File: src/rtl/packet_rx.sv
// packet_rx: RMII Ethernet frame receiver with a fixed-length payload.
// Finds the preamble/SFD, filters on destination MAC (station or broadcast),
// strips the 14-byte header and streams the payload out as AXI-Stream words
// through a small FIFO. The final payload word is held back until the FCS has
// been checked, so tuser on the tlast beat carries the frame verdict.
//
// Ports:
//   clk, rst            single clock, asynchronous active-high reset
//   crs_dv, rxd         RMII receive (rxd LSB-first within each byte)
//   m_axis_*            payload stream; tuser on the tlast beat = frame error
//   rx_good/bad/drop    one-cycle status pulses, never more than one at a time
module packet_rx #(
  parameter logic [47:0] LOCAL_MAC            = 48'h00_18_3e_04_b3_f2,
  parameter int          MII_WIDTH            = 2,
  parameter int          PACKET_PAYLOAD_WORDS = 128,
  parameter int          WORD_BYTES           = 1,
  parameter int          FIFO_DEPTH           = 16
) (
  input  logic                    clk,
  input  logic                    rst,
  input  logic                    crs_dv,
  input  logic [MII_WIDTH-1:0]    rxd,
  output logic [WORD_BYTES*8-1:0] m_axis_tdata,
  output logic                    m_axis_tvalid,
  output logic                    m_axis_tlast,
  output logic                    m_axis_tuser,
  input  logic                    m_axis_tready,
  output logic                    rx_good,
  output logic                    rx_bad,
  output logic                    rx_drop
);

  localparam int W       = WORD_BYTES * 8;
  localparam int BCYC    = 8 / MII_WIDTH;
  localparam int WCYC    = W / MII_WIDTH;
  localparam int FCYC    = 32 / MII_WIDTH;
  localparam int PH_MAX  = (WCYC > FCYC) ? WCYC : FCYC;
  localparam int PH_W    = $clog2(PH_MAX + 1);
  localparam int IDX_MAX = (PACKET_PAYLOAD_WORDS > 14) ? PACKET_PAYLOAD_WORDS : 14;
  localparam int IDX_W   = $clog2(IDX_MAX + 1);
  localparam int AW      = $clog2(FIFO_DEPTH);

  localparam logic [PH_W-1:0]  B_LAST   = PH_W'(BCYC - 1);
  localparam logic [PH_W-1:0]  W_LAST   = PH_W'(WCYC - 1);
  localparam logic [PH_W-1:0]  F_LAST   = PH_W'(FCYC - 1);
  localparam logic [IDX_W-1:0] H_LAST   = IDX_W'(13);
  localparam logic [IDX_W-1:0] DST_LAST = IDX_W'(5);
  localparam logic [IDX_W-1:0] P_LAST   = IDX_W'(PACKET_PAYLOAD_WORDS - 1);
  localparam logic [AW:0]      FULL_CNT = (AW + 1)'(FIFO_DEPTH);

  typedef enum logic [2:0] {IDLE, PREAMBLE, HEADER, DATA, FCS, DISCARD} state_t;

  // Reflected Ethernet CRC-32, rxd[0] is the earlier bit on the wire.
  function automatic logic [31:0] crc_step(input logic [31:0] c,
                                           input logic [MII_WIDTH-1:0] d);
    logic [31:0] r;
    r = c;
    for (int i = 0; i < MII_WIDTH; i++)
      r = (r >> 1) ^ ((r[0] ^ d[i]) ? 32'hEDB88320 : 32'h0);
    return r;
  endfunction

  state_t               state_q, state_d;
  logic [MII_WIDTH-1:0] rxd_q, rxd_d;
  logic                 crs_q, crs_d, crs_prev_q, crs_prev_d;
  logic [7:0]           sr_q, sr_d;
  logic [W-1:0]         wsr_q, wsr_d, wsr_sh;
  logic [47:0]          dst_q, dst_d;
  logic [31:0]          crc_q, crc_d;
  logic [PH_W-1:0]      ph_q, ph_d;
  logic [IDX_W-1:0]     idx_q, idx_d;
  logic                 mism_q, mism_d, ovf_q, ovf_d;
  logic                 good_q, good_d, bad_q, bad_d, drop_q, drop_d;
  logic [AW-1:0]        wr_ptr_q, wr_ptr_d, rd_ptr_q, rd_ptr_d;
  logic [AW:0]          fcnt_q, fcnt_d;

  logic                 push, push_last, push_user;
  logic [W-1:0]         push_data;
  logic                 pop, full, room, fcs_bad;
  logic                 mem_we;
  logic [AW-1:0]        mem_wa;
  logic [W+1:0]         mem_wd, head;
  logic [W+1:0]         mem_q [FIFO_DEPTH];

  always_comb begin
    rxd_d      = rxd;
    crs_d      = crs_dv;
    crs_prev_d = crs_q;
    state_d    = state_q;
    // The SFD hunter shifts every cycle; it is only looked at in PREAMBLE.
    sr_d       = {rxd_q, sr_q[7:MII_WIDTH]};
    wsr_sh     = {rxd_q, wsr_q[W-1:MII_WIDTH]};
    wsr_d      = wsr_q;
    dst_d      = dst_q;
    crc_d      = crc_q;
    ph_d       = ph_q;
    idx_d      = idx_q;
    mism_d     = mism_q;
    ovf_d      = ovf_q;
    good_d     = 1'b0;
    bad_d      = 1'b0;
    drop_d     = 1'b0;
    push       = 1'b0;
    push_last  = 1'b0;
    push_user  = 1'b0;
    push_data  = '0;
    // The FCS is sent as ~crc, LSB first; crc_q is shifted down during FCS.
    fcs_bad    = (rxd_q != ~crc_q[MII_WIDTH-1:0]);
    pop        = m_axis_tvalid && m_axis_tready;
    full       = (fcnt_q == FULL_CNT);
    room       = !full || pop;

    case (state_q)
      IDLE: begin
        crc_d = '1;
        ph_d  = '0;
        idx_d = '0;
        if (crs_q && !crs_prev_q) state_d = PREAMBLE;
      end
      PREAMBLE: begin
        if (!crs_q) state_d = IDLE;
        else if (sr_d == 8'hD5) begin
          state_d = HEADER;
          ovf_d   = 1'b0;
          mism_d  = 1'b0;
        end
      end
      HEADER: begin
        if (!crs_q) begin
          drop_d  = 1'b1;
          state_d = IDLE;
        end else begin
          wsr_d = wsr_sh;
          crc_d = crc_step(crc_q, rxd_q);
          if (ph_q == B_LAST) begin
            ph_d  = '0;
            idx_d = idx_q + 1'b1;
            if (idx_q <= DST_LAST) dst_d = {dst_q[39:0], wsr_sh[W-1 -: 8]};
            if (idx_q == H_LAST) begin
              idx_d = '0;
              if (dst_q == LOCAL_MAC || dst_q == '1) state_d = DATA;
              else begin
                state_d = DISCARD;
                drop_d  = 1'b1;
              end
            end
          end else ph_d = ph_q + 1'b1;
        end
      end
      DATA: begin
        if (!crs_q) begin
          push = 1'b1; push_last = 1'b1; push_user = 1'b1;
          bad_d   = 1'b1;
          state_d = IDLE;
        end else begin
          wsr_d = wsr_sh;
          crc_d = crc_step(crc_q, rxd_q);
          if (ph_q == W_LAST) begin
            ph_d = '0;
            // Last word stays in wsr_q until the FCS verdict is known.
            if (idx_q == P_LAST) state_d = FCS;
            else begin
              push      = 1'b1;
              push_data = wsr_sh;
              idx_d     = idx_q + 1'b1;
            end
          end else ph_d = ph_q + 1'b1;
        end
      end
      FCS: begin
        if (!crs_q) begin
          push = 1'b1; push_last = 1'b1; push_user = 1'b1;
          bad_d   = 1'b1;
          state_d = IDLE;
        end else begin
          crc_d  = crc_q >> MII_WIDTH;
          mism_d = mism_q | fcs_bad;
          if (ph_q == F_LAST) begin
            push      = 1'b1;
            push_last = 1'b1;
            push_data = wsr_q;
            // !room: the tlast beat overwrites a word, so the frame is damaged.
            push_user = mism_q | fcs_bad | ovf_q | !room;
            good_d    = !push_user;
            bad_d     = push_user;
            state_d   = DISCARD;
          end else ph_d = ph_q + 1'b1;
        end
      end
      DISCARD: if (!crs_q) state_d = IDLE;
      default: state_d = IDLE;
    endcase

    // FIFO: data words drop when full; the tlast beat always lands.
    mem_we   = 1'b0;
    mem_wa   = wr_ptr_q;
    mem_wd   = {push_user, push_last, push_data};
    wr_ptr_d = wr_ptr_q;
    rd_ptr_d = pop ? rd_ptr_q + 1'b1 : rd_ptr_q;
    if (push) begin
      if (room) begin
        mem_we   = 1'b1;
        wr_ptr_d = wr_ptr_q + 1'b1;
      end else if (push_last) begin
        mem_we = 1'b1;
        mem_wa = wr_ptr_q - 1'b1;
      end else ovf_d = 1'b1;
    end
    fcnt_d = fcnt_q + (AW + 1)'(push && room) - (AW + 1)'(pop);
  end

  always_ff @(posedge clk or posedge rst) begin
    if (rst) begin
      state_q    <= IDLE;
      rxd_q      <= '0;
      // Seeded high so a carrier already present at release is not an edge.
      crs_q      <= 1'b1;
      crs_prev_q <= 1'b1;
      sr_q       <= '0;
      wsr_q      <= '0;
      dst_q      <= '0;
      crc_q      <= '1;
      ph_q       <= '0;
      idx_q      <= '0;
      mism_q     <= 1'b0;
      ovf_q      <= 1'b0;
      good_q     <= 1'b0;
      bad_q      <= 1'b0;
      drop_q     <= 1'b0;
      wr_ptr_q   <= '0;
      rd_ptr_q   <= '0;
      fcnt_q     <= '0;
    end else begin
      state_q    <= state_d;
      rxd_q      <= rxd_d;
      crs_q      <= crs_d;
      crs_prev_q <= crs_prev_d;
      sr_q       <= sr_d;
      wsr_q      <= wsr_d;
      dst_q      <= dst_d;
      crc_q      <= crc_d;
      ph_q       <= ph_d;
      idx_q      <= idx_d;
      mism_q     <= mism_d;
      ovf_q      <= ovf_d;
      good_q     <= good_d;
      bad_q      <= bad_d;
      drop_q     <= drop_d;
      wr_ptr_q   <= wr_ptr_d;
      rd_ptr_q   <= rd_ptr_d;
      fcnt_q     <= fcnt_d;
    end
  end

  always_ff @(posedge clk) begin
    if (mem_we) mem_q[mem_wa] <= mem_wd;
  end

  // Storage is not reset; gate the head so outputs read 0 when empty.
  assign head          = mem_q[rd_ptr_q];
  assign m_axis_tvalid = (fcnt_q != '0);
  assign m_axis_tdata  = m_axis_tvalid ? head[W-1:0] : '0;
  assign m_axis_tlast  = m_axis_tvalid & head[W];
  assign m_axis_tuser  = m_axis_tvalid & head[W+1];
  assign rx_good       = good_q;
  assign rx_bad        = bad_q;
  assign rx_drop       = drop_q;

endmodule
File: config.mk
export PLATFORM = asap7
export DESIGN_NAME = packet_rx
export DESIGN_NICKNAME = d
export VERILOG_FILES = /design/src/rtl/packet_rx.sv
export SDC_FILE = /design/constraint.sdc
export NUM_CORES = 1
export LEC_CHECK = 0
export ABC_CLOCK_PERIOD_IN_PS = 560
export BUFFER_PORTS_ARGS = -buffer_cell BUFx2_ASAP7_75t_R
export CAP_MARGIN = 20
export CORE_MARGIN = 1
export CORE_UTILIZATION = 50
export CORNER = TC
export CTS_BUF_LIST = BUFx2_ASAP7_75t_R BUFx4_ASAP7_75t_R BUFx8_ASAP7_75t_R
export DETAILED_ROUTE_END_ITERATION = 10
export PLACE_DENSITY = 0.78
export SYNTH_ARGS = -nofsm -noshare
export SYNTH_HDL_FRONTEND = slang
export SYNTH_SLANG_ARGS = --single-unit
export TNS_END_PERCENT = 50
File: constraint.sdc
# times in ps, capacitances in fF
create_clock -name clk -period 560 [get_ports clk]
set_input_delay 56 -clock clk [delete_from_list [all_inputs] [get_ports clk]]
set_output_delay 56 -clock clk [all_outputs]
set_load 1 [all_outputs]
# == Word level (Yosys, flattened, before mapping) ==
# Memories as Yosys holds them, arrays and structs flattened.
# Cells that the tools add are included.
# op_classes
add_sub_neg,7
n_eq_ne,32
reduce_logical,23
magnitude_cmp,1
n_mux,75
bitwise_logic,10
# op_table
op,n
two-way mux 32 bit,4
two-way mux 8 bit,12
one-hot mux 32 bit (3 select lines),1
bitwise XOR 31 x 32 -> 32 bit,2
"== test 48 x 37 -> 1 bit, second input constant",1
"== test 48 bit, second input constant",1
two-way mux 3 bit,13
two-way mux 1 bit,30
one-hot mux 8 bit (3 select lines),1
"inequality test 2 bit, second input constant",11
two-way mux 5 bit,4
"inequality test 3 bit, second input constant",6
one-hot mux 3 bit (6 select lines),1
one-hot mux 8 bit (2 select lines),1
one-hot mux 5 bit (3 select lines),1
two-way mux 4 bit,3
AND reduction 4 bit,3
"adder 4 x 1 -> 4 bit, second input constant",2
"adder 8 x 1 -> 8 bit, second input constant",1
"== test 8 x 4 -> 1 bit, second input constant",1
"== test 8 x 7 -> 1 bit, second input constant",1
"== test 8 bit, second input constant",1
"less-or-equal comparator 8 x 3 -> 1 bit, second input constant",1
one-hot mux 1 bit (2 select lines),4
other kinds (28),42
# totals
memories,1
inputBits,6
mem_bits_rw,160
register_bits,134
out_inout_bits,14
elab_cells,167
# memory_table
memory,depth,word_bits,rd,rd_ports_with_merged_regs,write_ports,line,text
mem_q,16,10,1,0,1,83,logic [W+1:0] mem_q [FIFO_DEPTH];

# == Longest topological paths before layout ==
# Gate-level depths: netlist (run 1).
# depth
word_depth,9
mapped_depth,14
mapped_depth_nobuf,11

# == Least setup slack after synthesis (run 1) ==
# No wires, ideal clock.
# synth_timing
path_type,register to register
startpoint,reg idx_q[2]
endpoint,reg fcnt_q[4]
slack_ps,92.5
setup_ps,18.9
path_buffers,1
t_arrival_ps,448.6
path_stages_with_launch,13
path_cell_list,DFFASRHQNx1 -> OR5x1 -> OR4x2 -> NAND3x2 -> BUFx6f -> AND4x2 -> AO21x1 -> NAND2x1 -> FAx1 -> INVx1 -> AND4x1 -> AO21x1 -> XNOR2x2
# synth_via
elab_chain_cells,8
# synth_rtl
element,line,text
from (decl),71,"logic [IDX_W-1:0] idx_q, idx_d;"
from (signal assigned),243,idx_q <= idx_d;
== test 8 x 7 -> 1 bit,161,if (idx_q == P_LAST) state_d = FCS;
two-way mux 1 bit,161,
two-way mux 1 bit,158,if (ph_q == W_LAST) begin
two-way mux 1 bit,151,if (!crs_q) begin
one-hot mux 1 bit (2 select lines),113,case (state_q)
logical AND 1 bit,209,fcnt_d = fcnt_q + (AW + 1)'(push && room) - (AW + 1)'(pop);
adder 5 x 1 -> 5 bit,209,
subtractor 5 x 1 -> 5 bit,209,
named net fcnt_d[4],75,"logic [AW:0] fcnt_q, fcnt_d;"
to (signal assigned),251,fcnt_q <= fcnt_d;
to (decl),75,
# The timed path passes the listed nets, and every way through them passes these cells.
# A chain may end at the register's enable or synchronous reset.

# == Worst setup path in the final report (run 1) ==
# layout_timing
startpoint,reg state_q[0]
endpoint,mem mem_q[14][2] (netlist bit)
# layout_via
elab_chain_cells,7
word_cells_on_any_way,13
classes_between,2 x eq/ne; 11 x mux
# layout_rtl
element,line,text
from (decl),63,"state_t state_q, state_d;"
from (signal assigned),234,state_q <= state_d;
== test 3 bit or == test 3 x 2 -> 1 bit (tied branches),113,
one-hot mux 1 bit (2 select lines),113,
two-way mux 1 bit,204,end else if (push_last) begin
two-way mux 1 bit,201,if (room) begin
two-way mux 1 bit,200,if (push) begin
two-way mux 1 bit,256,if (mem_we) mem_q[mem_wa] <= mem_wd;
two-way mux 1 bit (implied by the code),256,
to (decl),83,
# Several ways; a longest one is shown, not always the timed one.

==> metrics, run 1 <==
run status finished, final reports clean; H-tree level count 2; CORE AREA 438 sq um; overall global routing resource usage 9.98%; capturing instance or port of the critical path mem_q[14][2]; number of diodes 0; Final Instance Area 236 sq um; final worst-path cycle share 87.8%; category of the worst setup path capture point flop; via count normalized by instance count 8.25; CTS clk-pin slew, worst paths 16 ps; post-route clock skew 8.45 ps; pin count of the biggest net entering global routing 94; share of post-route cells with drive strength above 1 27.2%; Peak supply drop 5.46 mV; number of max-slew violations in the final report 0; max cap viols 0; average wire per standard cell 2.38 um; row count 77; number of buffers inserted during clock tree synthesis 36; post-synthesis cell count 1614; CTS root buf BUFx4; initial standard-cell utilization of the core 50.8%; global-route wire length before repair 7030 um; Slew Limit Headroom 18.3%; commonest cells after routing, fill and taps aside AOI21x1 (192), OA211x2 (177), INVx1 (160), DFFHQNx1 (160); startpoint of the worst-slack reg-to-reg timing path state_q[0]; final total negative setup slack 0 ps; Setup Fix Bufs, Post-CTS 0; die height 23.1 um; remaining global-route overflow 0; Synth Area per Inst 0.138 sq um; Worst EP required 648 ps; leading cell type in the layout, fill and taps excluded AOI21x1; die area 534 sq um; placed wire-length estimate after detailed placement 2930 um; DR DRC count 0; number of vias in the routed layout 15.5k; Placed Area 226 sq um; proportion of synthesized chip area in sequential cells 43.4%; warning count from the yosys run 1; clock sink count 292; hold violation total from the final report 0; share of the core filled with cells in the final layout 53.8%; buffers from clock root to sink, at most 3; number of search-and-repair iterations in the first detailed-routing pass 4; LEAKAGE 0.180 uW; peak clock frequency supported by timing 2030 MHz; number of synthesized register bits 292; FF-to-FF End mem_q[14][2]; Hold/Removal Path Class in -> reg; number of cells traversed by the worst register-to-register path 6; shortest clock period the worst path allows after layout 492 ps; clock latency reported for the late side of the worst-skew pair 99 ps; count of antenna-violating nets left after detailed routing 0; top-level I/O count 20; Critical Path AT 579 ps; number of buffers inserted by port buffering 19; violation count after the first detailed-route iteration 369; total wire length 4470 um; post-route total power 3170 uW; register-to-register setup slack 68 ps; Power per Cell Area 13500 mW/mm^2; ys flop type DFFHQNx1; transition at the pin with the smallest max-transition slack 261 ps; area growth from synthesis to layout 5.85%; critical-path maximum fanout 34; routability cong. 0.585; unrepaired setup endpoints after global routing no; Final setup violation count 0; Critical Path Start state_q[0]; startpoint types flop; count of different cell masters after synthesis 42; critical path class reg -> reg; number of nets at the end of the flow 1703; CTS tree done; vias in the first global route 13.7k; post-synth design cell area 223 sq um; share of flip-flops with an asynchronous set or reset after synthesis 45.2%; die extent in x 23.1 um
-- worst min-delay path by stage --
stage,start,to,slack [ps],cells past startpoint
floorplan,crs_dv,crs_prev_d,46,0
global placement,sr_q[5],sr_q[3],49,1
detailed placement,sr_q[5],sr_q[3],50,1
CTS,m_axis_tready,rd_ptr_q[0],4,3
global route,m_axis_tready,rd_ptr_q[0],1,3
finish,m_axis_tready,rd_ptr_q[0],10,3
-- final cells by class --
type | instances | area (sq um)
Tap cell | 154 | 4.49
Multi-Input combinational cell | 1016 | 108
Sequential cell | 292 | 96.7
Tie cell | 132 | 5.77
Clock inverter | 5 | 0.321
Fill cell | 2155 | 202
Inverter | 160 | 7.04
Timing Repair Buffer | 58 | 4.93
Clock buffer | 60 | 8.56
-- metrics by stage --
stage	hold WS [ps]	worst slack (ps)	std cells
after floorplan	45.6	92.5	1745
after global placement	48.8	94.9	1801
after global routing	1.32	51.4	1877
after detailed placement	49.9	86.8	1801
after CTS	3.67	80.0	1876
final	9.55	68.2	1877
-- cells in the mapped netlist, types with 3 or more instances --
cell | instances | area, sq um
DFFASRHQNx1 | 132 | 50.0
BUFx3 | 3 | 0.262
XNOR2x2 | 14 | 2.25
NAND2x1 | 119 | 10.4
OA211x2 | 177 | 20.6
AO21x1 | 46 | 4.02
NOR3x1 | 5 | 0.802
INVx1 | 160 | 7.00
OR2x2 | 4 | 0.350
OR3x1 | 63 | 5.51
AND5x1 | 3 | 0.350
OR5x1 | 12 | 1.40
DFFHQNx1 | 160 | 46.7
BUFx6f | 6 | 0.875
AND4x1 | 63 | 6.43
AOI211x1 | 3 | 0.525
OA21x2 | 66 | 6.74
OA22x2 | 10 | 1.46
BUFx2 | 136 | 9.91
AO32x1 | 4 | 0.467
OAI21x1 | 14 | 1.63
NOR2x1 | 13 | 1.14
OR4x1 | 57 | 5.82
AOI21x1 | 192 | 22.4
OAI22x1 | 11 | 1.60
AND2x2 | 64 | 5.60
AND3x1 | 56 | 4.90
-- power by group --
group	leakage (uW)	internal, uW	switching, uW
Combinational	0.110	671	729
Clock	0.0114	283	220
Sequential	0.0583	1030	244
-- flip-flops by register name (all words and copies together), names as in the netlist --
register / count
mem_q: 160
dst_q: 48
crc_q: 32
idx_q: 8
wsr_q: 8
sr_q: 6
fcnt_q: 5
ph_q: 5
rd_ptr_q: 4
wr_ptr_q: 4
state_q: 3
rxd_q: 2
crs_prev_d: 1
crs_prev_q: 1
mism_q: 1
ovf_q: 1
rx_bad: 1
rx_drop: 1
rx_good: 1
-- cells by family (layout without fill, tap and decap cells) --
kind of cell             count (synthesis)  in the layout  share of synthesized area, %
adder cells (fa/ha/maj)                  2              2                         0.151
AND/OR/NAND/NOR                        464            464                          19.6
flip-flops                             292            292                          43.4
buffers and inverters                  305            283                          8.11
other                                    1            132                        0.0196
XOR/XNOR                                18             18                          1.31
AO/OA/AOI/OAI                          532            532                          27.4
-- critical path, stage by stage, from the launching register on --
cell and delay (ps):
DFFASRHQNx1 102, INVx1 52, AND4x1 46, OA31x2 47, NOR3x1 93, OAI21x1 106, AOI21x1 21
-- metal layers --
layer	vias to the layer above	global-route usage [%]	wire length (um)
M5	0	1.83	77
M1	5758	-	-
M6	0	0	0
M7	-	0	0
M4	66	1.99	467
M2	8677	23.7	1580
M3	975	21.0	2350
-- what timing repair did --
action,in CTS,in global routing
hold buffers,10,1
endpoints found under the hold margin,22,3
resized for setup,0,0
Note: power is estimated with default switching activity, not from simulation.
==> run 2, diff against run 1 <==
--- a/config.mk
+++ b/config.mk
@@ -5,15 +5,15 @@
 export SDC_FILE = /design/constraint.sdc
 export NUM_CORES = 1
 export LEC_CHECK = 0
-export ABC_CLOCK_PERIOD_IN_PS = 560
+export ABC_CLOCK_PERIOD_IN_PS = 550
 export BUFFER_PORTS_ARGS = -buffer_cell BUFx2_ASAP7_75t_R
 export CAP_MARGIN = 20
 export CORE_MARGIN = 1
-export CORE_UTILIZATION = 50
+export CORE_UTILIZATION = 65
 export CORNER = TC
 export CTS_BUF_LIST = BUFx2_ASAP7_75t_R BUFx4_ASAP7_75t_R BUFx8_ASAP7_75t_R
 export DETAILED_ROUTE_END_ITERATION = 10
-export PLACE_DENSITY = 0.78
+export PLACE_DENSITY = 0.92
 export SYNTH_ARGS = -nofsm -noshare
 export SYNTH_HDL_FRONTEND = slang
 export SYNTH_SLANG_ARGS = --single-unit
==> constraint.sdc (replaced) <==
# times in ps, capacitances in fF
create_clock -name clk -period 550 [get_ports clk]
set_input_delay 55 -clock clk [delete_from_list [all_inputs] [get_ports clk]]
set_output_delay 55 -clock clk [all_outputs]
set_load 1 [all_outputs]
==> run 2 against run 1 <==
  * Worst setup slack got worse by 18 ps
  * Sequential power about the same
  * First-iteration DRC count up 59%
  * Core utilization rose by 15 points
  * Final area fell by 0.57%
  * Register-to-register slack improved by 7 ps
  * Via count up 2.0%
  * Die area shrank 21%
  * Clock power shrank 3%
  * Combinational power barely moved
  * Clock skew rose by 1.2 ps
  * Largest power group unchanged
==> metrics, run 2 (synthesis results as in run 1) <==
average wire per standard cell 2.39 um; slowest library cell on the worst path DFFASRHQNx1; DR DRC count 0; worst path buffer plus inverter count 2; initial standard-cell utilization of the core 65.7%; startpoint types flop; pin count of the biggest net entering global routing 105; hold violation total from the final report 0; Cell Chain, Critical Path BUFx6f > OA211x2 > OR3x1 > AND3x1 > OA21x2 > BUFx2; Placed Area 225 sq um; number of diodes 0; commonest cells after routing, fill and taps aside AOI21x1 (192), OA211x2 (177), INVx1 (161), DFFHQNx1 (160); global-route wire length before repair 7040 um; CTS Hold Buffers Added 9; number of search-and-repair iterations in the first detailed-routing pass 4; post-route total power 3210 uW; post-route clock skew 9.65 ps; number of nets at the end of the flow 1701; Final setup violation count 0; Setup Fix Bufs, Post-CTS 0; clock sink count 292; overall global routing resource usage 12.8%; biggest registers after layout mem_q (160), dst_q (48), crc_q (32); final total negative setup slack 0 ps; unrepaired setup endpoints after global routing no; critical-path maximum fanout 104; category of the worst setup path capture point output port; number of buffers inserted by port buffering 19; final worst-path cycle share 90.9%; max reg flops 160; max cap viols 0; CTS root buf BUFx4; maximum single-stage delay on the critical path 76 ps; critical path class reg -> out; row count 68; Critical Path AT 445 ps; total wire length 4440 um; number of max-slew violations in the final report 0; die extent in x 20.5 um; die height 20.5 um; CTS tree done; Final Instance Area 234 sq um; vias in the first global route 13.9k; area growth from synthesis to layout 5.25%; number of vias in the routed layout 15.8k; transition at the pin with the smallest max-transition slack 270 ps; via count normalized by instance count 8.50; LEAKAGE 0.179 uW; remaining global-route overflow 0; peak clock frequency supported by timing 2000 MHz; count of antenna-violating nets left after detailed routing 0; leading cell type in the layout, fill and taps excluded AOI21x1; share of post-route cells with drive strength above 1 27.0%; number of gates resized after CTS 0; kind of cell adding the most delay to the critical path compound AO/OA/AOI/OAI gates; register with the most flip-flops mem_q; clock latency reported for the late side of the worst-skew pair 96 ps; CORE AREA 339 sq um; Peak supply drop 4.63 mV; top-level I/O count 20; die area 421 sq um; Slew Limit Headroom 15.6%; placed wire-length estimate after detailed placement 2920 um; run status finished, final reports clean; buffers from clock root to sink, at most 3; violation count after the first detailed-route iteration 588; routability cong. 0.590; H-tree level count 2; Worst EP required 495 ps; Hold/Removal Path Class in -> async; CTS clk-pin slew, worst paths 16 ps; shortest clock period the worst path allows after layout 500 ps; Power per Cell Area 13700 mW/mm^2; number of buffers inserted during clock tree synthesis 36
[run 2: per-stage QoR]
| stage | util [%] | hold slack [ps] | worst slack, ps | cells |
|---|---|---|---|---|
| 2_1_floorplan | - | 44.6 | 82.5 | 1745 |
| 3_3_place_gp | 66.5 | 51.2 | 91.8 | 1783 |
| 3_5_place_dp | 66.5 | 50.3 | 88.5 | 1783 |
| 4_1_cts | 69.1 | 3.86 | 67.3 | 1857 |
| 5_1_grt | 69.1 | 3.97 | 44.5 | 1857 |
| 6_report | 69.1 | 10.1 | 49.9 | 1857 |
[run 2: worst paths after layout]
| path | start | endpoint | slack, ps | cells after the start |
|---|---|---|---|---|
| worst max-delay path | rd_ptr_q[1] | m_axis_tdata[1] | 50 | 6 |
| worst min-delay path | rst | rx_drop | 10 | 2 |
| worst max register to register | state_q[0] | mem_q[4][1] | 76 | 8 |
| worst min register to register | sr_q[7] | sr_q[5] | 50 | 1 |
| max in group asynchronous | rst | crc_q[3] | 408 | 3 |
| min in group clk | rxd[1] | rxd_q[1] | 11 | 4 |
[run 2: worst register-to-register path, stage by stage (launching register included)]
cell         delay, ps
DFFASRHQNx1         99
INVx1               51
AND4x1              58
NAND3x2             16
BUFx3               42
OAI22x1             62
BUFx6f              42
OAI21x1             61
AOI21x1             26
[run 2: layout make-up]
class                   count  area (sq um)
clock buffers              49          7.29
well taps                 136          3.97
flip-flops and latches    292          96.7
multi-input cells        1016           108
inverters                 160          7.04
tie cells                 132          5.77
clock inverters            16          1.04
fillers                  1521           105
repair buffers             56          4.67
[run 2: per-layer routing]
layer	vias up	track usage (%)	wire [um]
M7	-	0	0
M6	0	0	0
M5	2	2.16	85
M4	89	2.87	633
M3	1339	27.2	2300
M2	8601	30.0	1410
M1	5753	-	-
[run 2: where the power goes]
part | switching (uW) | internal (uW) | leakage (uW) | total (uW)
Clock | 231 | 255 | 0.0106 | 486
Sequential | 250 | 1050 | 0.0583 | 1300
Combinational | 743 | 684 | 0.110 | 1430
Total | 1220 | 1980 | 0.179 | 3210
==> run 3, diff against run 2 <==
--- a/config.mk
+++ b/config.mk
@@ -8,12 +8,14 @@
 export ABC_CLOCK_PERIOD_IN_PS = 550
 export BUFFER_PORTS_ARGS = -buffer_cell BUFx2_ASAP7_75t_R
 export CAP_MARGIN = 20
+export CELL_PAD_IN_SITES_DETAIL_PLACEMENT = 0
+export CELL_PAD_IN_SITES_GLOBAL_PLACEMENT = 1
 export CORE_MARGIN = 1
-export CORE_UTILIZATION = 65
+export CORE_UTILIZATION = 52
 export CORNER = TC
-export CTS_BUF_LIST = BUFx2_ASAP7_75t_R BUFx4_ASAP7_75t_R BUFx8_ASAP7_75t_R
+export CTS_BUF_LIST = BUFx8_ASAP7_75t_R BUFx16f_ASAP7_75t_R
 export DETAILED_ROUTE_END_ITERATION = 10
-export PLACE_DENSITY = 0.92
+export PLACE_DENSITY = 0.9
 export SYNTH_ARGS = -nofsm -noshare
 export SYNTH_HDL_FRONTEND = slang
 export SYNTH_SLANG_ARGS = --single-unit
==> run 3 against run 2 <==
  * Global-route usage decreased by 2.3 points
  * Count of clock-buffer cells in the layout unchanged
  * Critical path depth increased by 1
  * Final area increased by 0.87%
  * Die area increased by 22%
  * Clock skew decreased by 4.5 ps
  * Non-clock buffer count decreased by 1
  * Clock power increased by 12%
  * Combinational power about the same
  * Core utilization decreased by 13 points
  * Critical path type is now reg -> reg
  * Critical endpoint is now mem_q[12][2]
  * Largest power group unchanged
==> metrics, run 3 (synthesis results as in run 1) <==
transition at the pin with the smallest max-transition slack 261 ps; vias in the first global route 13.5k; Power per Cell Area 13800 mW/mm^2; CORE AREA 423 sq um; Final setup violation count 0; area growth from synthesis to layout 6.16%; share of the core filled with cells in the final layout 55.8%; unrepaired setup endpoints after global routing no; global-route wire length before repair 7040 um; commonest cells after routing, fill and taps aside AOI21x1 (192), OA211x2 (177), INVx1 (174), DFFHQNx1 (160); die extent in x 22.7 um; LEAKAGE 0.181 uW; share of post-route cells with drive strength above 1 26.3%; number of max-slew violations in the final report 0; number of diodes 0; CTS clk-pin slew, worst paths 15 ps; top-level I/O count 20; count of antenna-violating nets left after detailed routing 0; combinational share of power 43.7%; critical path class reg -> reg; shortest clock period the worst path allows after layout 490 ps; number of search-and-repair iterations in the first detailed-routing pass 4; pin count of the biggest net entering global routing 87; critical-path maximum fanout 34; Worst EP required 623 ps; routability cong. 0.581; peak clock frequency supported by timing 2040 MHz; remaining global-route overflow 0; via count normalized by instance count 8.23; hold violation total from the final report 0; number of nets at the end of the flow 1701; cell count of the worst hold path 3; clock sink count 292; final total negative setup slack 0 ps; P_sw 1220 uW; post-route clock skew 5.13 ps; net switching fraction of the power 37.3%; initial standard-cell utilization of the core 52.6%; die height 22.7 um; number of buffers inserted by port buffering 19; DR DRC count 0; final worst-path cycle share 89.0%; sequential power share 39.6%; number of vias in the routed layout 15.4k; number of buffers inserted during clock tree synthesis 37; biggest registers after layout mem_q (160), dst_q (48), crc_q (32); clock share of power 16.7%; violation count after the first detailed-route iteration 536; slack of the critical path 60.4 ps; buffers from clock root to sink, at most 3; Peak supply drop 4.75 mV; post-route total power 3260 uW; category of the worst setup path capture point flop; clock latency reported for the late side of the worst-skew pair 84 ps; CTS tree done; H-tree level count 2; startpoint types flop; overall global routing resource usage 10.5%; Internal Pwr Total 2040 uW; max cap viols 0; Slew Limit Headroom 18.3%; leading cell type in the layout, fill and taps excluded AOI21x1; row count 76; max reg flops 160; CTS root buf BUFx8; run status finished, final reports clean; Setup Fix Bufs, Post-CTS 0; Critical Path AT 562 ps; number of cells traversed by the worst register-to-register path 7; average wire per standard cell 2.39 um; worst slack, placed 82.3 ps; total wire length 4480 um; placed wire-length estimate after detailed placement 2930 um; die area 515 sq um; Hold/Removal Path Class in -> reg; register with the most flip-flops mem_q
==> run 3: cell count changes in the layout (fill, tap and decap cells not counted) <==
cell / change
BUFx8: +13
INVx1: +13
BUFx2: -11
INVx2: -7
BUFx4: -5
INVx3: -3
BUFx6f: +2
INVx4: -2
BUFx16f: +1
BUFx3: -1
CKINVDCx5p33: +1
==> run 3: worst max-delay path: stages (launching register included) <==
cell	delay, ps
DFFASRHQNx1	76
BUFx3	36
AND2x2	29
AND5x1	48
OA31x2	50
NOR3x1	95
OAI21x1	106
AOI21x1	21
==> run 3: repair_timing <==
| action | in CTS | in global routing |
|---|---|---|
| endpoints found under the hold margin | 3 | 1 |
| resized for setup | 0 | 0 |
| hold buffers | 6 | 1 |
==> run 3: final timing paths <==
path	slack, ps	end	start
setup / recovery	60	mem_q[12][2]	state_q[0]
hold / removal	6	rxd_q[0]	rxd[0]
setup reg to reg	60	mem_q[12][2]	state_q[0]
hold reg to reg	50	sr_q[2]	sr_q[4]
max in group asynchronous	404	dst_q[34]	rst
min in group asynchronous	10	rx_drop	rst
==> run 3: through the flow <==
step | cells | hold slack, ps | cell area [sq um]
detailed placement | 1800 | 52.0 | 226
finish | 1874 | 6.05 | 236
floorplan | 1745 | 44.6 | 228
global placement | 1800 | 50.7 | 226
global route | 1874 | 0.273 | 236
CTS | 1873 | 1.95 | 236
==> run 3: area by class of cell <==
type                       instances  area, sq um
sequential                       292         96.7
tie                              132         5.77
clock buffer                      49         8.72
fill                            2180          187
multi-input combinational       1016          108
clock inverter                    18         1.12
timing repair buffer              55         4.72
inverter                         160         7.04
tap                              152         4.43
==> run 3: power by group through the flow <==
stage | registers (uW) | logic (uW) | clock network (uW)
2_1_floorplan | 1250 | 1320 | 0
3_3_place_gp | 1300 | 1400 | 0
3_5_place_dp | 1310 | 1420 | 0
4_1_cts | 1290 | 1420 | 548
5_1_grt | 1310 | 1490 | 572
6_report | 1290 | 1430 | 544
==> run 3: metal layers <==
metal	vias up	routed length [um]	GRT usage, %
M5	0	72	1.58
M7	-	0	0
M1	5755	-	-
M3	925	2280	21.5
M4	80	456	2.63
M6	0	0	0
M2	8671	1670	25.3
